<file path="src/rtl/mul_pkg.sv">
// Shared types and elaboration helpers for the iterative shift-add multiplier.
package mul_pkg;

  typedef enum logic [1:0] {
    MUL_UU = 2'd0,
    MUL_SS = 2'd1,
    MUL_SU = 2'd2
  } mul_mode_e;

  typedef enum logic [1:0] {
    ST_IDLE = 2'd0,
    ST_BUSY = 2'd1,
    ST_DONE = 2'd2
  } mul_state_e;

  // Iterations needed to retire WIDTH+1 multiplier bits, STEP bits at a time.
  function automatic int mul_iters(input int width, input int step);
    return (width + step) / step;
  endfunction

endpackage

</file>
<file path="src/rtl/mul_unit_if.sv">
// Request/result bus of mul_unit; master is the requester/consumer, slave is the unit.
interface mul_unit_if #(
  parameter int WIDTH = 32,
  parameter int TAG_W = 4
);

  logic             iValidIn;
  logic             oReady;
  logic [WIDTH-1:0] iMulc;
  logic [WIDTH-1:0] iMulr;
  logic [1:0]       iMode;
  logic [TAG_W-1:0] iTag;
  logic             iFlush;
  logic             oValid;
  logic             iReadyOut;
  logic [WIDTH-1:0] oRsltHi;
  logic [WIDTH-1:0] oRsltLo;
  logic [TAG_W-1:0] oTag;

  modport master (
    output iValidIn, iMulc, iMulr, iMode, iTag, iFlush, iReadyOut,
    input  oReady, oValid, oRsltHi, oRsltLo, oTag
  );

  modport slave (
    input  iValidIn, iMulc, iMulr, iMode, iTag, iFlush, iReadyOut,
    output oReady, oValid, oRsltHi, oRsltLo, oTag
  );

endinterface

</file>
<file path="src/rtl/mul_step.sv">
// One radix-2^STEP partial product of the shifted multiplicand; when last_i is set
// the top digit bit carries negative weight (two's-complement multiplier MSB).
module mul_step #(
  parameter int PW   = 64,
  parameter int STEP = 2
) (
  input  logic [PW-1:0]   mcand_i,
  input  logic [STEP-1:0] digit_i,
  input  logic            last_i,
  output logic [PW-1:0]   pp_o
);

  // Shift-add over the digit bits; no multiplier inferred.
  always_comb begin
    pp_o = {PW{1'b0}};
    for (int j = 0; j < STEP; j++) begin
      if (digit_i[j]) begin
        if (last_i && (j == STEP - 1)) begin
          pp_o = pp_o - (mcand_i << j);
        end else begin
          pp_o = pp_o + (mcand_i << j);
        end
      end else begin
        pp_o = pp_o;
      end
    end
  end

endmodule

</file>
<file path="src/rtl/mul_unit.sv">
// Iterative signed/unsigned multiplier: STEP multiplier bits per cycle, zero early-out,
// registered result with valid/ready handoff and back-to-back accept from DONE.
module mul_unit
  import mul_pkg::*;
#(
  parameter int WIDTH = 32,
  parameter int STEP  = 2,
  parameter int TAG_W = 4
) (
  input  logic        clk,
  input  logic        rst,
  mul_unit_if.slave   bus
);

  localparam int N     = mul_iters(WIDTH, STEP);
  localparam int CNT_W = $clog2(N + 1);
  localparam int PW    = 2 * WIDTH;
  localparam int MW    = N * STEP;

  mul_state_e        state_q, state_d;
  logic [PW-1:0]     mcand_q, mcand_d;
  logic [PW-1:0]     acc_q, acc_d;
  logic [PW-1:0]     rslt_q, rslt_d;
  logic [MW-1:0]     mlr_q, mlr_d;
  logic [CNT_W-1:0]  cnt_q, cnt_d;
  logic [TAG_W-1:0]  tag_q, tag_d;
  logic [TAG_W-1:0]  otag_q, otag_d;
  logic              zero_q, zero_d;

  logic              ready_s;
  logic              accept_s;
  logic              last_s;
  logic              sgn_a_s;
  logic              sgn_b_s;
  logic [PW-1:0]     pp_s;
  logic [PW-1:0]     sum_s;
  logic signed [WIDTH:0] a_ext_s;
  logic signed [WIDTH:0] b_ext_s;

  // Operand signedness decode; the unused encoding falls back to unsigned.
  always_comb begin
    case (bus.iMode)
      MUL_SS:  begin sgn_a_s = 1'b1; sgn_b_s = 1'b1; end
      MUL_SU:  begin sgn_a_s = 1'b1; sgn_b_s = 1'b0; end
      MUL_UU:  begin sgn_a_s = 1'b0; sgn_b_s = 1'b0; end
      default: begin sgn_a_s = 1'b0; sgn_b_s = 1'b0; end
    endcase
  end

  assign a_ext_s = {sgn_a_s & bus.iMulc[WIDTH-1], bus.iMulc};
  assign b_ext_s = {sgn_b_s & bus.iMulr[WIDTH-1], bus.iMulr};

  // Ready decode; a flush suppresses any accept in the same cycle.
  always_comb begin
    case (state_q)
      ST_IDLE: ready_s = ~bus.iFlush;
      ST_DONE: ready_s = bus.iReadyOut & ~bus.iFlush;
      default: ready_s = 1'b0;
    endcase
  end

  assign accept_s = bus.iValidIn & ready_s;
  assign last_s   = (cnt_q == CNT_W'(N - 1));
  assign sum_s    = acc_q + pp_s;

  mul_step #(
    .PW   (PW),
    .STEP (STEP)
  ) u_step (
    .mcand_i (mcand_q),
    .digit_i (mlr_q[STEP-1:0]),
    .last_i  (last_s),
    .pp_o    (pp_s)
  );

  // Next-state and datapath update.
  always_comb begin
    state_d = state_q;
    mcand_d = mcand_q;
    acc_d   = acc_q;
    rslt_d  = rslt_q;
    mlr_d   = mlr_q;
    cnt_d   = cnt_q;
    tag_d   = tag_q;
    otag_d  = otag_q;
    zero_d  = zero_q;

    if (bus.iFlush) begin
      state_d = ST_IDLE;
      cnt_d   = {CNT_W{1'b0}};
      rslt_d  = {PW{1'b0}};
      otag_d  = {TAG_W{1'b0}};
    end else begin
      case (state_q)
        ST_IDLE: begin
          if (accept_s) begin
            state_d = ST_BUSY;
          end else begin
            state_d = ST_IDLE;
          end
        end
        ST_BUSY: begin
          if (zero_q) begin
            state_d = ST_DONE;
            rslt_d  = {PW{1'b0}};
            otag_d  = tag_q;
            cnt_d   = {CNT_W{1'b0}};
          end else begin
            acc_d   = sum_s;
            mcand_d = mcand_q << STEP;
            mlr_d   = mlr_q >> STEP;
            if (last_s) begin
              state_d = ST_DONE;
              rslt_d  = sum_s;
              otag_d  = tag_q;
              cnt_d   = {CNT_W{1'b0}};
            end else begin
              cnt_d   = cnt_q + CNT_W'(1);
            end
          end
        end
        ST_DONE: begin
          if (accept_s) begin
            state_d = ST_BUSY;
          end else if (bus.iReadyOut) begin
            state_d = ST_IDLE;
          end else begin
            state_d = ST_DONE;
          end
        end
        default: begin
          state_d = ST_IDLE;
          cnt_d   = {CNT_W{1'b0}};
        end
      endcase

      // Capture overrides the iteration registers whenever a request is taken.
      if (accept_s) begin
        mcand_d = PW'(a_ext_s);
        mlr_d   = MW'(b_ext_s);
        acc_d   = {PW{1'b0}};
        cnt_d   = {CNT_W{1'b0}};
        tag_d   = bus.iTag;
        zero_d  = (bus.iMulc == {WIDTH{1'b0}}) || (bus.iMulr == {WIDTH{1'b0}});
      end else begin
        zero_d  = zero_q;
      end
    end
  end

  // State and datapath registers.
  always_ff @(posedge clk or posedge rst) begin
    if (rst) begin
      state_q <= ST_IDLE;
      mcand_q <= {PW{1'b0}};
      acc_q   <= {PW{1'b0}};
      rslt_q  <= {PW{1'b0}};
      mlr_q   <= {MW{1'b0}};
      cnt_q   <= {CNT_W{1'b0}};
      tag_q   <= {TAG_W{1'b0}};
      otag_q  <= {TAG_W{1'b0}};
      zero_q  <= 1'b0;
    end else begin
      state_q <= state_d;
      mcand_q <= mcand_d;
      acc_q   <= acc_d;
      rslt_q  <= rslt_d;
      mlr_q   <= mlr_d;
      cnt_q   <= cnt_d;
      tag_q   <= tag_d;
      otag_q  <= otag_d;
      zero_q  <= zero_d;
    end
  end

  assign bus.oReady  = ready_s;
  assign bus.oValid  = (state_q == ST_DONE);
  assign bus.oRsltHi = rslt_q[PW-1:WIDTH];
  assign bus.oRsltLo = rslt_q[WIDTH-1:0];
  assign bus.oTag    = otag_q;

endmodule
</file>
<file path="src/flat_wrapper.sv">
// flat-port wrapper written by rule: the top's interface ports become plain ports
module mul_unit_flat import mul_pkg::*;
#(
  parameter int WIDTH = 32,
  parameter int STEP  = 2,
  parameter int TAG_W = 4
)
  (clk, rst, bus_iValidIn, bus_iMulc, bus_iMulr, bus_iMode, bus_iTag, bus_iFlush, bus_iReadyOut, bus_oReady, bus_oValid, bus_oRsltHi, bus_oRsltLo, bus_oTag);
  mul_unit_if #(.WIDTH(WIDTH), .TAG_W(TAG_W)) bus_i ();
  input  logic clk;
  input  logic rst;
  input wire logic [$bits(bus_i.iValidIn)-1:0] bus_iValidIn;
  input wire logic [$bits(bus_i.iMulc)-1:0] bus_iMulc;
  input wire logic [$bits(bus_i.iMulr)-1:0] bus_iMulr;
  input wire logic [$bits(bus_i.iMode)-1:0] bus_iMode;
  input wire logic [$bits(bus_i.iTag)-1:0] bus_iTag;
  input wire logic [$bits(bus_i.iFlush)-1:0] bus_iFlush;
  input wire logic [$bits(bus_i.iReadyOut)-1:0] bus_iReadyOut;
  output wire logic [$bits(bus_i.oReady)-1:0] bus_oReady;
  output wire logic [$bits(bus_i.oValid)-1:0] bus_oValid;
  output wire logic [$bits(bus_i.oRsltHi)-1:0] bus_oRsltHi;
  output wire logic [$bits(bus_i.oRsltLo)-1:0] bus_oRsltLo;
  output wire logic [$bits(bus_i.oTag)-1:0] bus_oTag;
  assign bus_i.iValidIn = bus_iValidIn;
  assign bus_i.iMulc = bus_iMulc;
  assign bus_i.iMulr = bus_iMulr;
  assign bus_i.iMode = bus_iMode;
  assign bus_i.iTag = bus_iTag;
  assign bus_i.iFlush = bus_iFlush;
  assign bus_i.iReadyOut = bus_iReadyOut;
  assign bus_oReady = bus_i.oReady;
  assign bus_oValid = bus_i.oValid;
  assign bus_oRsltHi = bus_i.oRsltHi;
  assign bus_oRsltLo = bus_i.oRsltLo;
  assign bus_oTag = bus_i.oTag;
  mul_unit #(.WIDTH(WIDTH), .STEP(STEP), .TAG_W(TAG_W)) u_core (.clk(clk), .rst(rst), .bus(bus_i));
endmodule
</file>
<file path="config.mk">
export PLATFORM = asap7
export DESIGN_NAME = mul_unit_flat
export DESIGN_NICKNAME = d
export VERILOG_FILES = /design/src/rtl/mul_pkg.sv /design/src/rtl/mul_unit_if.sv /design/src/rtl/mul_step.sv /design/src/rtl/mul_unit.sv /design/src/flat_wrapper.sv
export SDC_FILE = /design/constraint.sdc
export NUM_CORES = 1
export LEC_CHECK = 0
export BUFFER_PORTS_ARGS = -buffer_cell BUFx2_ASAP7_75t_R
export CORE_UTILIZATION = 45
export CORNER = TC
export DETAILED_ROUTE_END_ITERATION = 10
export PLACE_DENSITY = 0.73
export SLEW_MARGIN = 25
export SYNTH_ARGS = -nofsm -noshare
export SYNTH_HDL_FRONTEND = slang
export SYNTH_SLANG_ARGS = --single-unit
</file>
<file path="constraint.sdc">
# times in ps, capacitances in fF
create_clock -name clk -period 2030 [get_ports clk]
set_input_delay 304.5 -clock clk [delete_from_list [all_inputs] [get_ports clk]]
set_output_delay 304.5 -clock clk [all_outputs]
set_load 0.5 [all_outputs]
</file>
<file path="asap7_excerpts/config.mk">
# Excerpt of asap7/config.mk
# The design's config.mk overrides what is set with ?=.
export DONT_USE_CELLS          = *x1p*_ASAP7* *xp*_ASAP7*
export DONT_USE_CELLS          += SDF* ICG*
export IO_PLACER_H             ?= M4
export IO_PLACER_V             ?= M5
export PLACE_DENSITY ?= 0.60
export MIN_ROUTING_LAYER       ?= M2
export MIN_CLK_ROUTING_LAYER   ?= M4
export MAX_ROUTING_LAYER       ?= M7
</file>
<file path="asap7_excerpts/tech.lef">
# Excerpt of asap7/lef/asap7_tech_1x_201209.lef
LAYER M1
  TYPE ROUTING ;
  DIRECTION VERTICAL ;
  PITCH 0.036 ;
  WIDTH 0.018 ;
END M1
LAYER M2
  TYPE ROUTING ;
  DIRECTION HORIZONTAL ;
  WIDTH 0.018 ;
  PITCH 0.045 0.036 ;
END M2
LAYER M3
  TYPE ROUTING ;
  DIRECTION VERTICAL ;
  PITCH 0.036 ;
  WIDTH 0.018 ;
END M3
LAYER M4
  TYPE ROUTING ;
  DIRECTION HORIZONTAL ;
  PITCH 0.048 ;
  WIDTH 0.024 ;
END M4
LAYER M5
  TYPE ROUTING ;
  DIRECTION VERTICAL ;
  PITCH 0.048 ;
  WIDTH 0.024 ;
END M5
LAYER M6
  TYPE ROUTING ;
  DIRECTION HORIZONTAL ;
  PITCH 0.064 ;
  WIDTH 0.032 ;
END M6
LAYER M7
  TYPE ROUTING ;
  DIRECTION VERTICAL ;
  PITCH 0.064 ;
  WIDTH 0.032 ;
  TYPE ROUTING ;
  DIRECTION VERTICAL ;
END M7
# Excerpt of asap7/lef/asap7sc7p5t_28_R_1x_220121a.lef
SITE asap7sc7p5t
  CLASS CORE ;
  SIZE 0.054 BY 0.270 ;
END asap7sc7p5t
</file>
<file path="asap7_excerpts/setRC.tcl">
# Excerpt of asap7/setRC.tcl
# kohm/um and fF/um, for estimates until the routed wires are extracted.
set_layer_rc -layer M2 -resistance 4.62311E-02 -capacitance 1.84542E-01
set_layer_rc -layer M3 -resistance 3.63251E-02 -capacitance 1.53955E-01
set_layer_rc -layer M4 -resistance 2.03083E-02 -capacitance 1.89434E-01
set_layer_rc -layer M5 -resistance 1.93005E-02 -capacitance 1.71593E-01
set_layer_rc -layer M6 -resistance 1.18619E-02 -capacitance 1.76146E-01
set_layer_rc -layer M7 -resistance 1.25311E-02 -capacitance 1.47030E-01
set_wire_rc -signal -resistance 3.23151E-02 -capacitance 1.73323E-01
set_wire_rc -clock -resistance 5.13971E-02 -capacitance 1.44549E-01
</file>
<file path="asap7_excerpts/cells.lib">
/* Excerpt of the cell library that the flow read, with its values unchanged. It holds, for a
   selection of cell families, the type with the most instances after synthesis (run 1). Some cells
   of the worst setup path after synthesis (run 1) are included. Delay tables are given for some
   arcs of that path, cut to the rows and columns near its slews and loads. Of an arc's conditions,
   only those that set its delay on the path are kept. Further tables are examples, with their first
   few index points only. All files have the units and conditions of the first. Other cells,
   attributes and tables are omitted. */
/* asap7/lib/NLDM/asap7sc7p5t_AO_RVT_TT_nldm_211120.lib.gz */
library (asap7sc7p5t_AO_RVT_TT_nldm_211120) {
  delay_model : table_lookup;
  capacitive_load_unit (1,ff);
  leakage_power_unit : "1pW";
  time_unit : "1ps";
  voltage_unit : "1V";
  nom_temperature : 25;
  nom_voltage : 0.7;
  operating_conditions (PVT_0P7V_25C) {
    process : 1;
    temperature : 25;
    voltage : 0.7;
  }
  lu_table_template (delay_template_7x7_x1) {
    variable_1 : input_net_transition;
    variable_2 : total_output_net_capacitance;
  }
  power_lut_template (power_template_7x7_x1) {
    variable_1 : input_transition_time;
    variable_2 : total_output_net_capacitance;
  }
  cell (AO21x1_ASAP7_75t_R) {
    area : 0.08748;
    leakage_power () {
      value : 121.333;
    }
    pin (Y) {
      direction : output;
      function : "(A1 * A2) + (B)";
      timing () {
        related_pin : "B";
        timing_sense : positive_unate;
        timing_type : combinational;
        when : "(!A1 * A2)";
        cell_fall (delay_template_7x7_x1) {
          index_1 ("5, 10, 20");
          index_2 ("0.72, 1.44, 2.88");
          values ( \
            "20.81, 23.8612, 29.1279", \
            "22.0584, 25.1099, 30.3734", \
            "24.6174, 27.6486, 32.9208" \
          );
        }
      }
      internal_power () {
        related_pin : "B";
        when : "(!A1 * !A2)";
        rise_power (power_template_7x7_x1) {
          index_1 ("5, 10, 20");
          index_2 ("0.72, 1.44, 2.88");
          values ( \
            "0.101072, 0.105126, 0.108445", \
            "0.096912, 0.100737, 0.104178", \
            "0.092836, 0.0960597, 0.100402" \
          );
        }
      }
    }
    pin (A1) {
      direction : input;
      capacitance : 0.556025;
    }
    pin (A2) {
      direction : input;
      capacitance : 0.57002;
    }
    pin (B) {
      direction : input;
      capacitance : 0.570737;
    }
  }
}
/* asap7/lib/NLDM/asap7sc7p5t_INVBUF_RVT_TT_nldm_220122.lib.gz */
library (asap7sc7p5t_INVBUF_RVT_TT_nldm_211120) {
  lu_table_template (delay_template_7x7_x1) {
    variable_1 : input_net_transition;
    variable_2 : total_output_net_capacitance;
  }
  cell (BUFx3_ASAP7_75t_R) {
    area : 0.08748;
    pin (Y) {
      direction : output;
      function : "A";
      timing () {
        related_pin : "A";
        timing_sense : positive_unate;
        timing_type : combinational;
        cell_fall (delay_template_7x7_x1) {
          index_1 ("10, 20, 40, 80");
          index_2 ("5.76, 11.52");
          values ( \
            "24.3236, 30.9962", \
            "27.9728, 34.4761", \
            "34.4179, 41.1153", \
            "43.3931, 50.3196" \
          );
        }
      }
    }
    pin (A) {
      direction : input;
      capacitance : 0.62959;
    }
  }
  cell (INVx1_ASAP7_75t_R) {
    area : 0.04374;
    leakage_power () {
      value : 51.1588;
    }
    pin (Y) {
      direction : output;
      function : "!A";
    }
    pin (A) {
      direction : input;
      capacitance : 0.619928;
    }
  }
}
/* asap7/lib/NLDM/asap7sc7p5t_OA_RVT_TT_nldm_211120.lib.gz */
library (asap7sc7p5t_OA_RVT_TT_nldm_211120) {
  lu_table_template (delay_template_7x7_x1) {
    variable_1 : input_net_transition;
    variable_2 : total_output_net_capacitance;
  }
  cell (OA211x2_ASAP7_75t_R) {
    area : 0.11664;
    pin (Y) {
      direction : output;
      function : "(A1 * B * C) + (A2 * B * C)";
      timing () {
        related_pin : "A2";
        timing_sense : positive_unate;
        timing_type : combinational;
        cell_fall (delay_template_7x7_x1) {
          index_1 ("10, 20, 40");
          index_2 ("1.44, 2.88");
          values ( \
            "32.887, 36.8456", \
            "35.7935, 39.7477", \
            "42.454, 46.3592" \
          );
        }
      }
    }
    pin (A1) {
      direction : input;
      capacitance : 0.488092;
    }
    pin (A2) {
      direction : input;
      capacitance : 0.516908;
    }
    pin (B) {
      direction : input;
      capacitance : 0.393812;
    }
    pin (C) {
      direction : input;
      capacitance : 0.404454;
    }
  }
}
/* asap7/lib/NLDM/asap7sc7p5t_SEQ_RVT_TT_nldm_220123.lib */
library (asap7sc7p5t_SEQ_RVT_TT_nldm_220123) {
  power_lut_template (passive_power_template_7x1) {
    variable_1 : input_transition_time;
  }
  cell (DFFASRHQNx1_ASAP7_75t_R) {
    area : 0.37908;
    leakage_power () {
      value : 288.555;
    }
    pin (QN) {
      direction : output;
      function : "IQN";
    }
    pin (CLK) {
      direction : input;
      capacitance : 0.462899;
      internal_power () {
        when : "(!D * !RESETN * !SETN * !QN)";
        rise_power (passive_power_template_7x1) {
          index_1 ("5, 10, 20");
          values ( \
            "0.267014, 0.264108, 0.259228" \
          );
        }
      }
    }
    pin (D) {
      direction : input;
      capacitance : 0.561679;
    }
    pin (RESETN) {
      direction : input;
      capacitance : 0.73979;
    }
    pin (SETN) {
      direction : input;
      capacitance : 1.07945;
    }
    ff (IQN,IQNN) {
      clear : "!SETN";
      clocked_on : "CLK";
      next_state : "!D";
      preset : "!RESETN";
    }
  }
}
/* asap7/lib/NLDM/asap7sc7p5t_SIMPLE_RVT_TT_nldm_211120.lib.gz */
library (asap7sc7p5t_SIMPLE_RVT_TT_nldm_211120) {
  lu_table_template (delay_template_7x7_x1) {
    variable_1 : input_net_transition;
    variable_2 : total_output_net_capacitance;
  }
  cell (AND2x2_ASAP7_75t_R) {
    area : 0.08748;
    leakage_power () {
      value : 149.786;
    }
    pin (Y) {
      direction : output;
      function : "(A * B)";
    }
    pin (A) {
      direction : input;
      capacitance : 0.483326;
    }
    pin (B) {
      direction : input;
      capacitance : 0.526322;
    }
  }
  cell (AND5x1_ASAP7_75t_R) {
    area : 0.11664;
    pin (Y) {
      direction : output;
      function : "(A * B * C * D * E)";
      timing () {
        related_pin : "A";
        timing_sense : positive_unate;
        timing_type : combinational;
        cell_fall (delay_template_7x7_x1) {
          index_1 ("10, 20, 40");
          index_2 ("5.76, 11.52");
          values ( \
            "36.9522, 55.6504", \
            "40.4261, 59.1635", \
            "46.7353, 65.2945" \
          );
        }
      }
    }
    pin (A) {
      direction : input;
      capacitance : 0.515454;
    }
    pin (B) {
      direction : input;
      capacitance : 0.467662;
    }
    pin (C) {
      direction : input;
      capacitance : 0.466734;
    }
    pin (D) {
      direction : input;
      capacitance : 0.468173;
    }
    pin (E) {
      direction : input;
      capacitance : 0.505024;
    }
  }
  cell (NAND2x2_ASAP7_75t_R) {
    area : 0.1458;
    pin (Y) {
      direction : output;
      function : "(!A) + (!B)";
      timing () {
        related_pin : "A";
        timing_sense : negative_unate;
        timing_type : combinational;
        cell_rise (delay_template_7x7_x1) {
          index_1 ("5, 10, 20");
          index_2 ("1.44, 2.88");
          values ( \
            "10.308, 13.3441", \
            "12.0015, 14.9962", \
            "15.6461, 18.69" \
          );
        }
      }
    }
    pin (A) {
      direction : input;
      capacitance : 1.92205;
    }
    pin (B) {
      direction : input;
      capacitance : 2.03952;
    }
  }
  cell (OR4x1_ASAP7_75t_R) {
    area : 0.10206;
    pin (Y) {
      direction : output;
      function : "(A) + (B) + (C) + (D)";
      timing () {
        related_pin : "D";
        timing_sense : positive_unate;
        timing_type : combinational;
        cell_rise (delay_template_7x7_x1) {
          index_1 ("5, 10, 20");
          index_2 ("0.72, 1.44");
          values ( \
            "14.8153, 17.9809", \
            "16.5673, 19.7253", \
            "19.8108, 22.9483" \
          );
        }
      }
    }
    pin (A) {
      direction : input;
      capacitance : 0.596175;
    }
    pin (B) {
      direction : input;
      capacitance : 0.551855;
    }
    pin (C) {
      direction : input;
      capacitance : 0.547777;
    }
    pin (D) {
      direction : input;
      capacitance : 0.567232;
    }
  }
}
</file>
### After elaboration in Yosys (flattened, before gate mapping)

Index checks and enable logic that the tools add are counted.

| operators by class | value |
|---|---|
| $add $sub $neg | 4 |
| equality and inequality tests | 8 |
| mux-type cells | 35 |
| bitwise operators | 5 |
| reductions and logical operators | 12 |

Operator list:

| cell | number |
|---|---|
| $mux 64 | 13 |
| $add 64x64->64 | 2 |
| $mux 34 | 3 |
| $logic_not 32->1 | 2 |
| $sub 64x64->64 | 1 |
| $mux 5 | 4 |
| $mux 4 | 4 |
| $mux 2 | 5 |
| $pmux 5 s2 | 1 |
| $pmux 2 s3 | 1 |
| $add 5x1->5 const B | 1 |
| $eq 5x5->1 const B | 1 |
| $and 1x1->1 | 4 |
| $eq 2x1->1 const B | 2 |
| $eq 2x2->1 const B | 2 |
| $ne 4x2->1 const B | 1 |
| $reduce_and 2->1 | 2 |
| $reduce_bool 2->1 | 2 |
| $reduce_or 2->1 | 2 |
| $mux 1 | 3 |
| $ne 3x1->1 const B | 1 |
| $reduce_and 3->1 | 1 |
| $reduce_bool 3->1 | 1 |
| $logic_not 2->1 | 1 |
| other kinds (4) | 4 |

| word-level totals | value |
|---|---|
| flip-flop bits (word level) | 242 |
| bits of input ports | 75 |
| output and inout port bits | 70 |
| logic and storage cells | 73 |

### Longest topological paths before layout

Gate-level depths: netlist (run 1).

| logic depth | value |
|---|---|
| depth after elaboration | 9 |
| depth in mapped cells | 33 |
| depth with buffers taken out | 26 |

### By module

From an unflattened synthesis (run 1), not the netlist that was laid out.

| second synthesis, totals | value |
|---|---|
| cells, all modules | 3239 |
| area total of the unflattened synthesis | 402.729 sq um |

Modules (own cells, without submodules):

| module | times used | cells an instance | area an instance (sq um) | sequential area each (sq um) |
|---|---|---|---|---|
| mul_unit | 1 | 1718 | 237.858 | 91.358 |
| mul_step | 1 | 1521 | 164.871 | 0.000 |

### Worst setup path after synthesis (run 1)

OpenSTA, ideal clock, no wires.

| timing path | value |
|---|---|
| path kind | register -> register |
| start point | register u_core.mlr_q[0] |
| end point | register u_core.rslt_q[61] |
| library setup time | 21.2 ps |
| arrival | 1004.6 ps |
| data required time | 2008.8 ps |
| slack | 1004.2 ps |
| stages on the path, launching flop included | 34 |
| path buffers | 9 |
| clock period less this slack | 1025.8 ps |
| path through | DFFASRHQNx1 -> BUFx3 -> BUFx3 -> BUFx3 -> BUFx3 -> BUFx3 -> BUFx2 -> BUFx2 -> BUFx2 -> BUFx2 -> OA21x2 -> AO21x1 -> AO32x1 -> AO222x2 -> INVx1 -> FAx1 -> FAx1 -> FAx1 -> INVx1 -> AND4x1 -> AOI211x1 -> AO21x1 -> AO31x2 -> AND5x1 -> OA211x2 -> OA21x2 -> OA211x2 -> OR3x1 -> AO21x2 -> AO21x2 -> NAND2x2 -> AND5x1 -> OR4x1 -> AO32x2 |

| on the way | value |
|---|---|
| longest elaborated chain between the ends | 9 |
| elaborated cells between the ends (all ways) | 10 |
| those cells by class | 3 x add/sub; 7 x mux |

RTL lines:

| element | RTL line | text |
|---|---|---|
| start, declared | mul_unit.sv:24 | `logic [MW-1:0] mlr_q, mlr_d;` |
| start signal, assigned | mul_unit.sv:158 | `mlr_q <= {MW{1'b0}};` |
| start signal, assigned | mul_unit.sv:168 | `mlr_q <= mlr_d;` |
| $mux 64 (*) | mul_step.sv:17 | `if (digit_i[j]) begin` |
| $add 64x64->64 or $sub 64x64->64 (tied branches) | mul_step.sv:21, mul_step.sv:19 |  |
| $mux 64 | mul_step.sv:18 | `if (last_i && (j == STEP - 1)) begin` |
| $mux 64 (*) | mul_step.sv:17 |  |
| $add 64x64->64 (*) | mul_unit.sv:64 | `assign sum_s = acc_q + pp_s;` |
| $mux 64 (*) | mul_unit.sv:112 | `if (last_s) begin` |
| $mux 64 (*) | mul_unit.sv:103 | `if (zero_q) begin` |
| $mux 64 (*) | mul_unit.sv:94 | `case (state_q)` |
| $mux 64 (*) | mul_unit.sv:88 | `if (bus.iFlush) begin` |
| end signal, assigned | mul_unit.sv:157 | `rslt_q <= {PW{1'b0}};` |
| end signal, assigned | mul_unit.sv:167 | `rslt_q <= rslt_d;` |
| end, declared | mul_unit.sv:23 | `logic [PW-1:0] rslt_q, rslt_d;` |

Mark *: on every way between the ends. The rest lies on a longest branch, timed or not. The select of a mux whose other input is x is not followed.
A chain may end at the register's enable or synchronous reset.

### Worst setup path after layout (run 1)

| timing path | value |
|---|---|
| start point | register u_core.cnt_q[0] |
| end point | register u_core.acc_q[62] |

| on the way | value |
|---|---|
| longest elaborated chain between the ends | 7 |

RTL lines:

| element | RTL line | text |
|---|---|---|
| start, declared | mul_unit.sv:25 | `logic [CNT_W-1:0] cnt_q, cnt_d;` |
| start signal, assigned | mul_unit.sv:159 | `cnt_q <= {CNT_W{1'b0}};` |
| start signal, assigned | mul_unit.sv:169 | `cnt_q <= cnt_d;` |
| $eq 5x5->1 | mul_unit.sv:63 | `assign last_s = (cnt_q == CNT_W'(N - 1));` |
| $mux 64 | mul_step.sv:18 |  |
| $mux 64 | mul_step.sv:17 |  |
| $add 64x64->64 | mul_unit.sv:64 |  |
| $mux 64 | mul_unit.sv:103 |  |
| $mux 64 | mul_unit.sv:94 |  |
| $mux 64 | mul_unit.sv:138 | `if (accept_s) begin` |
| end signal, assigned | mul_unit.sv:156 | `acc_q <= {PW{1'b0}};` |
| end, declared | mul_unit.sv:22 | `logic [PW-1:0] acc_q, acc_d;` |

No other way between the ends. The select of a mux whose other input is x is not followed.

### Use of the excerpt's cells after synthesis (run 1)

Cells by type:

| cell type | number | area (sq um) |
|---|---|---|
| AO21x1 | 294 | 25.719 |
| INVx1 | 267 | 11.679 |
| DFFASRHQNx1 | 241 | 91.358 |
| AND2x2 | 207 | 18.108 |
| OR4x1 | 96 | 9.798 |
| OA211x2 | 90 | 10.498 |
| BUFx3 | 45 | 3.937 |
| AND5x1 | 43 | 5.016 |
| NAND2x2 | 4 | 0.583 |
| other types (49) | 2428 | 282.196 |
| total | 3715 | 458.891 |

### Worst setup path after synthesis (run 1), arc by arc

OpenSTA, ideal clock, no wires.

| start of the path | value |
|---|---|
| path kind | register -> register |
| clock arrival at the launching flip-flop | 0.0 ps |

Arcs:

| cell type | arc | edge in and out | input slew (ps) | fanout | load (fF) | arc delay (ps) | output arrival (ps) |
|---|---|---|---|---|---|---|---|
| DFFASRHQNx1 | CLK -> QN | rise -> fall | 0.0 | 1 | 0.63 | 49.9 | 49.9 |
| BUFx3 | A -> Y | fall -> fall | 20.4 | 9 | 5.83 | 28.2 | 78.1 |
| BUFx3 | A -> Y | fall -> fall | 17.7 | 10 | 6.84 | 28.4 | 106.4 |
| BUFx3 | A -> Y | fall -> fall | 19.9 | 10 | 7.92 | 30.4 | 136.8 |
| BUFx3 | A -> Y | fall -> fall | 22.2 | 10 | 8.11 | 31.4 | 168.2 |
| BUFx3 | A -> Y | fall -> fall | 22.7 | 10 | 7.62 | 31.0 | 199.1 |
| BUFx2 | A -> Y | fall -> fall | 21.7 | 10 | 7.25 | 35.1 | 234.2 |
| BUFx2 | A -> Y | fall -> fall | 28.6 | 10 | 5.69 | 34.8 | 269.0 |
| BUFx2 | A -> Y | fall -> fall | 23.7 | 10 | 7.33 | 35.9 | 304.9 |
| BUFx2 | A -> Y | fall -> fall | 28.9 | 10 | 7.33 | 37.7 | 342.6 |
| OA21x2 | B -> Y | fall -> fall | 29.0 | 1 | 0.57 | 23.2 | 365.8 |
| AO21x1 | B -> Y | fall -> fall | 8.7 | 1 | 0.44 | 20.6 | 386.4 |
| (+10 left out) | - | - | - | - | - | - | - |
| AO31x2 | A2 -> Y | fall -> fall | 18.2 | 3 | 2.08 | 24.0 | 694.5 |
| AND5x1 | A -> Y | fall -> fall | 11.4 | 2 | 0.99 | 22.0 | 716.5 |
| OA211x2 | A1 -> Y | fall -> fall | 11.1 | 2 | 1.10 | 32.3 | 748.7 |
| OA21x2 | A2 -> Y | fall -> fall | 14.4 | 2 | 1.04 | 25.5 | 774.3 |
| OA211x2 | A2 -> Y | fall -> fall | 10.0 | 1 | 0.55 | 30.5 | 804.7 |
| OR3x1 | B -> Y | fall -> fall | 12.5 | 3 | 1.93 | 34.8 | 839.5 |
| AO21x2 | A1 -> Y | fall -> fall | 20.0 | 4 | 2.81 | 32.3 | 871.8 |
| AO21x2 | A1 -> Y | fall -> fall | 15.9 | 3 | 3.23 | 31.8 | 903.6 |
| NAND2x2 | A -> Y | fall -> rise | 17.3 | 2 | 1.36 | 14.5 | 918.1 |
| AND5x1 | C -> Y | rise -> rise | 14.7 | 1 | 0.55 | 39.8 | 957.9 |
| OR4x1 | D -> Y | rise -> rise | 15.3 | 2 | 1.01 | 19.6 | 977.5 |
| AO32x2 | A3 -> Y | rise -> rise | 12.7 | 1 | 0.56 | 27.1 | 1004.6 |

| end of the path | value |
|---|---|
| arrival | 1004.6 ps |
| data required time | 2008.8 ps |
| slack | 1004.2 ps |

==> summary.txt, run 1 <==
Reg clk slew, reported paths: 16 ps
Setup ws final: 990 ps
Max-cap viol count: 0
Post-CTS sizing: 0
Worst hold path class: flip-flop to flip-flop
Worst slack at placement: 1006 ps
Hold path startpoint: u_core.rslt_q[9]
RSZ-0062 raised after global routing: no
Crit path kind: flip-flop to flip-flop
Drt first-iter violations: 1302
Via-to-Cell Ratio: 9.19
Core footprint: 1010 um2
CTS Buffer Depth: 3
Setup TNS: 0 ps
Slew @ Worst Pin: 238 ps
CP required: 2095 ps
Layout cell share with drive strength beyond 1: 30.5%
Clk network pwr share: 10.2%
Simple-Gate Fraction of Synth Area: 31.9%
Antenna viol nets, final: 0
Inserted Diodes: 0
Switch share: 50.2%
Fin crit period: 1040 ps
Critical Path AT: 1104 ps
Die ar.: 1150 um2
Root Buffer: BUFx8
WL/cell: 2.90 um
Area growth, synth to finish: 4.39%
Final Power: 1.06 mW
Overflow after GRT: 0
Logic pwr share: 69.9%
Clock sink count: 241
Die height: 33.9 um
VDD IR max: 809 uV
Number of buffers created by CTS: 16
P_sw: 0.533 mW
H-Tree Depth: 1
Synth Flop Type: DFFASRHQNx1
Adder-Cell Fraction of Synth Area: 2.35%
Setup crit end kind: flip-flop
Port buffer count: 144
Largest net degree at the start of global routing: 102
Post-CTS Setup Bufs: 0
Synth async-reset ratio: 100%
Final setup fails: 0
Vias in the first global route: 31.8k
Status: finished clean
Placed Cells: 4162
Final Instance Count excl. Fillers: 4193
Register area share after synthesis: 19.9%
# hold bufs at CTS: 0
Compound-cell area share of the yosys netlist: 30.8%
Final worst clock skew: 11.4 ps
CTS tree: done
Hpwl dp: 9.27 mm
R2R Path Start: u_core.cnt_q[0]
Yosys reg bits: 241
Critical path origin: u_core.cnt_q[0]
# DRC: 0
Synth Instances: 3715
PwrDens: 2220 nW/um2
Internal Power: 0.528 mW
Sequential Power Share: 19.9%
Mapped Area: 459 um2
XOR/XNOR share of the synthesized area: 7.88%
Fin nets: 3972
Row Count: 117
RePlAce Congestion: 0.645
Synth unique cells: 58
Largest family of logic cells by synthesized area: simple AND/OR/NAND/NOR gates
Final slew viol count: 0
Num ports: 145
Fmax: 962 MHz
Die W: 33.9 um
WL final: 12.1 mm
Final hold violations: 0
GR Util All Layers: 12.0%
Drt first pass iters: 4
Worst skew pair latency: 96 ps
Rel. slew slack: 25.6%
Yosys warnings: 1
Lkg Pwr: 386 nW
Starting Density: 45.6%
Mean Syn Cell Area: 0.124 um2
Worst-path fanout max: 71
Vias: 38.5k
CP startpoint kind: flip-flop
Global-route wire length before repair: 18.0 mm
Hold WS: 56.3 ps
Fin crit share: 51.2%
[Yosys cell counts (76+ instances only)]
cell / count / area, um2
AND2x2: 207 / 18.1
AND3x1: 203 / 17.8
AND4x1: 134 / 13.7
AO21x1: 294 / 25.7
AO32x1: 95 / 11.1
AOI21x1: 86 / 10.0
BUFx2: 188 / 13.7
DFFASRHQNx1: 241 / 91.4
INVx1: 267 / 11.7
MAJx2: 76 / 9.97
NAND2x1: 200 / 17.5
NOR2x1: 156 / 13.6
OA211x2: 90 / 10.5
OA21x2: 118 / 12.0
OAI21x1: 119 / 13.9
OR2x2: 132 / 11.5
OR3x1: 186 / 16.3
OR4x1: 96 / 9.80
XNOR2x2: 162 / 26.0
[power by group through the flow]
stage	combinational, mW	sequential (mW)	clock, mW
after floorplan	0.702	0.173	0
after global placement	0.724	0.211	0
after detailed placement	0.730	0.211	0
after CTS	0.731	0.209	0.110
after global routing	0.768	0.213	0.114
final	0.742	0.211	0.108
[per-layer routing]
layer	wire [um]	vias to the layer above	global-route usage (%)
M7	0	-	0
M6	1	0	0
M5	168	4	1.09
M4	1570	192	2.53
M3	5770	3130	23.8
M2	4640	21400	31.0
M1	-	13800	-
[final cells by class]
| class | count | area, um2 |
|---|---|---|
| tie cells | 241 | 10.5 |
| well taps | 293 | 8.54 |
| flip-flops and latches | 241 | 91.4 |
| clock buffers | 18 | 4.97 |
| clock inverters | 7 | 0.904 |
| inverters | 268 | 11.8 |
| multi-input cells | 2949 | 335 |
| repair buffers | 176 | 16.0 |
| fillers | 5265 | 527 |
[stage by stage]
stage                     util [%]  instance area (um2)
after global routing          47.6                  479
after global placement        46.7                  470
after detailed placement      46.8                  471
final                         47.6                  479
after CTS                     47.4                  477
after floorplan                  -                  469
[worst max-delay path, stage by stage (launching register included)]
cell and delay, ps:
DFFASRHQNx1 76, AND4x2 47, BUFx3 84, NAND2x2 20
BUFx3 81, OA211x2 83, OR4x1 44, OA211x2 48
AND3x1 26, AND2x2 24, AO221x1 54, OA21x2 37
AO21x1 23, AO221x1 35, XNOR2x1 22, AO21x2 34
XNOR2x1 30, OR4x1 47, OR5x1 55, OR4x1 41
OA221x2 33, XOR2x2 30, OAI22x1 15
[flip-flops by register name, indices dropped and copies added (netlist names)]
signal,count
u_core.cnt_q,5
u_core.tag_q,4
u_core.mlr_q,33
u_core.acc_q,64
u_core.mcand_q,64
u_core.state_q,2
u_core.rslt_q,64
u_core.zero_q,1
u_core.bus.oTag,4
[cell usage in the layout, fill, tap and decap left out, types with 17 or more instances in the layout]
master / count
XOR2x2: 47
OR3x1: 186
AOI21x1: 86
TIEHIx1: 241
AND3x1: 203
NOR2x1: 156
OA21x2: 118
AO32x1: 95
AO211x2: 31
AO21x1: 294
NAND3x1: 45
OAI21x1: 119
DFFASRHQNx1: 241
AOI211x1: 41
XNOR2x2: 162
NAND2x1: 200
OR2x2: 132
BUFx2: 145
OA211x2: 90
AO31x2: 38
OR4x1: 96
BUFx16f: 17
NOR3x1: 32
OA31x2: 22
AO221x1: 66
AND4x1: 134
INVx1: 265
OAI22x1: 69
AND5x1: 43
AND2x2: 207
MAJx2: 76
OR5x1: 41
[final timing paths]
kind / endpoint / slack [ps] / cells after the start
worst max-delay path: u_core.acc_q[62] / 990 / 22
worst min-delay path: u_core.rslt_q[9] / 56 / 1
worst max register to register: u_core.acc_q[62] / 990 / 22
worst min register to register: u_core.rslt_q[9] / 56 / 1
max in group asynchronous: u_core.mcand_q[8] / 1508 / 6
min in group asynchronous: u_core.rslt_q[60] / 240 / 2
[logic make-up (layout without fill, tap and decap cells)]
family / after synthesis / after routing
simple gates: 1509 / 1509
flops: 241 / 241
other cells: 1 / 241
fa+ha+maj: 80 / 80
buf+inv: 524 / 469
compound gates: 1136 / 1136
xor+xnor: 224 / 224
(Power assumes the default switching activity.)
==> run 2: changes to the inputs <==
Clock period 2030 ps to 1090 ps, I/O delays scaled along.
==> run 2 against run 1 <==
Global-route usage rose by 0.096 points. Via count fell by 0.66%. Cell area fell by 0.16%. Wire length down 0.32%. Worst setup slack lost 890 ps. First-iteration DRC count grew 0.61%. Maximum frequency increased by 4.8%. Largest power group unchanged. Total power is 87% higher. Clock-buffer cell count grew 3. Critical endpoint unchanged. Non-clock buffer count down 1.
==> summary.txt, run 2 (same netlist as run 1, synthesis figures left out) <==
Port buffer count: 144
Worst-path fanout max: 21
Number of buffers created by CTS: 17
Num ports: 145
WL final: 12.1 mm
Setup TNS: 0 ps
Fillers: 5313
Drt first pass iters: 5
Most common cell after layout, fill and taps aside: AO21x1
Post-CTS sizing: 0
M4 WL post-DR: 1.63 mm
Die ar.: 1150 um2
Setup crit end kind: flip-flop
RSZ-0062 raised after global routing: no
Slew @ Worst Pin: 276 ps
Worst hold path class: flip-flop to flip-flop
Max-cap viol count: 0
M2 wire length: 4.56 mm
Die W: 33.9 um
Starting Density: 45.6%
WL/cell: 2.89 um
Drt first-iter violations: 1310
# DRC: 0
H-Tree Depth: 1
Largest net degree at the start of global routing: 110
Reg clk slew, reported paths: 15 ps
Global-route wire length before repair: 18.1 mm
Critical Path AT: 1055 ps
Final hold violations: 0
Largest regs: u_core.acc_q (64), u_core.mcand_q (64), u_core.rslt_q (64)
Fin nets: 3972
Rel. slew slack: 13.7%
Layout cell share with drive strength beyond 1: 30.5%
Crit path kind: flip-flop to flip-flop
Overflow after GRT: 0
Lkg Pwr: 384 nW
Fmax: 1010 MHz
Area growth, synth to finish: 4.22%
CTS Buffer Depth: 3
Post-CTS Setup Bufs: 0
M3 routed WL: 5.67 mm
Clock sink count: 241
Core footprint: 1010 um2
RePlAce Congestion: 0.643
CP required: 1153 ps
CTS tree: done
Worst skew pair latency: 95 ps
Antenna viol nets, final: 0
Die height: 33.9 um
Final slew viol count: 0
Via-to-Cell Ratio: 9.13
Final setup fails: 0
# hold bufs at CTS: 0
GR Util All Layers: 12.1%
Root Buffer: BUFx8
Row Count: 117
Fin crit share: 91.0%
Inserted Diodes: 0
CP startpoint kind: flip-flop
Vias: 38.3k
Hpwl dp: 9.39 mm
Status: finished clean
Dpl cell area: 471 um2
Vias in the first global route: 32.3k
Design area: 478 um2
VDD IR max: 1520 uV
PwrDens: 4160 nW/um2
Fin crit period: 992 ps
Commonest cells after routing, fill and taps aside: 294 x AO21x1, 265 x INVx1, 241 x DFFASRHQNx1, 241 x TIEHIx1, 207 x AND2x2
Final worst clock skew: 11.2 ps
run 2: cell count changes in the layout (fill, tap and decap cells not counted), sizes merged:
| cell | previous run | this run |
|---|---|---|
| INV | 274 | 273 |
| BUF | 194 | 196 |
run 2: path summary, 6_finish.rpt:
path,start,end,slack [ps],depth (start not counted)
max reg2reg,u_core.mcand_q[4],u_core.acc_q[62],98,20
min in group asynchronous,rst,u_core.rslt_q[60],83,2
min,u_core.rslt_q[6],u_core.rslt_q[6],56,1
min reg2reg,u_core.rslt_q[6],u_core.rslt_q[6],56,1
max in group asynchronous,rst,u_core.bus.oTag[0],801,3
max,u_core.mcand_q[4],u_core.acc_q[62],98,20
run 2: report_power, final:
part / total (mW) / leakage (nW) / switching [mW] / internal [mW]
combinational: 1.38 / 337 / 0.775 / 0.609
clock: 0.216 / 9.66 / 0.104 / 0.112
sequential: 0.388 / 37.1 / 0.114 / 0.273
total: 1.99 / 384 / 0.993 / 0.995
run 2: final cells by class:
type	instances	area, um2	area share, %
multi-input combinational	2949	335	70.0
timing repair buffer	175	14.6	3.05
tap	293	8.54	1.79
tie	241	10.5	2.20
clock buffer	21	5.64	1.18
clock inverter	6	0.875	0.183
inverter	268	11.8	2.47
sequential	241	91.4	19.1
run 2: layer usage:
| layer | up-vias | global-route usage [%] | share of wire, % |
|---|---|---|---|
| M5 | 10 | 1.57 | 1.9 |
| M7 | - | 0 | 0 |
| M2 | 21100 | 31.0 | 38 |
| M4 | 214 | 2.85 | 13 |
| M1 | 13900 | - | - |
| M6 | 0 | 0 | 0.074 |
| M3 | 3061 | 23.6 | 47 |
run 2: per-stage QoR:
step / utilization (%) / setup slack (ps) / power (mW) / hold WS [ps] / std cells
after detailed placement: 46.8 / 124 / 1.75 / 57.1 / 4165
after global placement: 46.8 / 129 / 1.74 / 56.7 / 4165
after global routing: 47.5 / 83.2 / 2.06 / 57.7 / 4194
after CTS: 47.4 / 115 / 1.97 / 56.6 / 4192
after floorplan: - / 64.2 / 1.63 / 55.1 / 3955
final: 47.5 / 98.3 / 1.99 / 56.0 / 4194
run 2: worst max-delay path: stages, from the launching register on:
cell         delay [ps]
DFFASRHQNx1         106
AND4x1               89
AND2x4               55
AND3x1               64
OR4x2                37
AND4x1               59
AND3x1               47
AND4x1               47
AO32x1               34
AO211x2              35
AO31x2               31
AO21x1               25
XNOR2x1              22
AO21x2               33
XNOR2x2              39
OR4x1                45
OR5x1                56
OR4x1                42
OA221x2              34
XOR2x2               30
OAI22x1              15
==> run 3: changes to the inputs <==
Settings changed: CTS_BUF_LIST set to BUFx16f_ASAP7_75t_R, REMOVE_ABC_BUFFERS set to 1.
==> run 3 against run 2 <==
Global-route usage is 0.084 points higher. Wire length is 0.50% higher. Flip-flop and latch count stayed put.
==> summary.txt, run 3 (same netlist as run 1, synthesis figures left out) <==
Status: finished clean
Post-CTS sizing: 0
Final slew viol count: 0
RePlAce Congestion: 0.644
Worst skew pair latency: 78 ps
WL/cell: 2.90 um
Area taken by multi-input logic gates: 335 um2
M4 WL post-DR: 1.61 mm
Fin crit share: 91.2%
Row Count: 117
Core footprint: 1010 um2
Reg2reg end: u_core.acc_q[62]
Hold path startpoint: u_core.rslt_q[54]
Fin nets: 3975
Via-to-Cell Ratio: 9.12
Setup crit end kind: flip-flop
R2R Path Start: u_core.cnt_q[0]
Lkg Pwr: 385 nW
GR Util All Layers: 12.2%
Vias: 38.3k
PwrDens: 4170 nW/um2
Clock sink count: 241
Setup TNS: 0 ps
Max-cap viol count: 0
Inserted Diodes: 0
Final hold violations: 0
CP required: 1138 ps
Design area: 479 um2
Final setup fails: 0
Fmax: 1010 MHz
Hpwl dp: 9.39 mm
Critical Path AT: 1041 ps
Num ports: 145
CTS tree: done
Starting Density: 45.6%
Reg2reg setup slack: 96 ps
Global-route wire length before repair: 18.3 mm
Largest net degree at the start of global routing: 141
Die ar.: 1150 um2
Drt first pass iters: 4
Post-CTS Setup Bufs: 0
CTS Buffer Depth: 3
Layout cell share with drive strength beyond 1: 30.5%
# DRC: 0
Worst hold path class: flip-flop to flip-flop
Final worst clock skew: 9.50 ps
Placed Cells: 4168
Vias in the first global route: 32.6k
M2 wire length: 4.49 mm
Number of buffers created by CTS: 17
Commonest cells after routing, fill and taps aside: 294 x AO21x1, 267 x INVx1, 241 x DFFASRHQNx1, 241 x TIEHIx1, 207 x AND2x2
Final Instance Count excl. Fillers: 4199
M3 routed WL: 5.77 mm
Hold depth: 1
Crit path kind: flip-flop to flip-flop
Drt first-iter violations: 1230
Worst-path fanout max: 45
Hold EP: u_core.rslt_q[54]
Most common cell after layout, fill and taps aside: AO21x1
Slew @ Worst Pin: 255 ps
Final Power: 2.00 mW
RSZ-0062 raised after global routing: no
Die height: 33.9 um
Port buffer count: 144
Root Buffer: BUFx16f
Reg area: 91.4 um2
Largest regs: u_core.acc_q (64), u_core.mcand_q (64), u_core.rslt_q (64)
H-Tree Depth: 1
Fin crit period: 994 ps
Worst-case reg-to-reg path depth: 21
Dpl cell area: 471 um2
Area growth, synth to finish: 4.27%
Antenna viol nets, final: 0
Overflow after GRT: 0
# hold bufs at CTS: 0
Reg clk slew, reported paths: 16 ps
Die W: 33.9 um
Rel. slew slack: 20.3%
Fillers: 5227
VDD IR max: 2160 uV
WL final: 12.2 mm
CP startpoint kind: flip-flop
## run 3: area by class of cell
cell class | count | area share (%)
Multi-Input combinational cell | 2949 | 70.0
Sequential cell | 241 | 19.1
Timing Repair Buffer | 178 | 3.07
Inverter | 268 | 2.47
Tie cell | 241 | 2.20
Tap cell | 293 | 1.79
Clock buffer | 17 | 1.14
Clock inverter | 12 | 0.256
## run 3: worst max-delay path: stages, from the launching register on
cell	delay, ps
DFFASRHQNx1	76
AND4x2	78
BUFx3	74
AND3x1	38
AOI221x1	49
OA211x2	71
AOI211x1	31
AOI21x1	35
NAND2x1	41
AND3x1	65
OA21x2	39
AO21x1	22
AO221x1	31
XNOR2x1	12
AO21x2	34
XNOR2x1	29
OR4x1	46
OR5x1	56
OR4x1	41
OA221x2	33
XOR2x2	30
OAI22x1	15
## run 3: where the power goes
group / leakage (nW) / switching [mW] / internal, mW
Sequential: 37.1 / 0.113 / 0.273
Combinational: 338 / 0.780 / 0.610
Clock: 9.93 / 0.107 / 0.113
## run 3: per-stage QoR
step	setup WS [ps]	util [%]	hold WS (ps)
4_1_cts	117	47.5	56.8
6_report	96.2	47.5	56.2
5_1_grt	83.3	47.5	57.5
2_1_floorplan	-532	-	55.1
3_5_place_dp	117	46.8	57.1
3_3_place_gp	121	46.8	56.4
## run 3: how the worst max path moves through the flow
| stage | startpoint | to | slack [ps] | cells past startpoint |
|---|---|---|---|---|
| global route | u_core.cnt_q[0] | u_core.acc_q[63] | 83 | 26 |
| global placement | u_core.cnt_q[0] | u_core.rslt_q[61] | 121 | 26 |
| detailed placement | u_core.cnt_q[0] | u_core.rslt_q[61] | 117 | 26 |
| CTS | u_core.cnt_q[0] | u_core.acc_q[62] | 117 | 21 |
| floorplan | u_core.mlr_q[1] | u_core.acc_q[63] | -532 | 22 |
| finish | u_core.cnt_q[0] | u_core.acc_q[62] | 96 | 21 |
## run 3: per-layer routing
layer  GRT usage (%)  vias up  part of all wire (%)
M5              1.75        4                   2.3
M3              24.1     2987                    47
M6                 0        0                 0.025
M2              30.2    21200                    37
M7                 0        -                     0
M1                 -    13900                     -
M4              3.39      232                    13
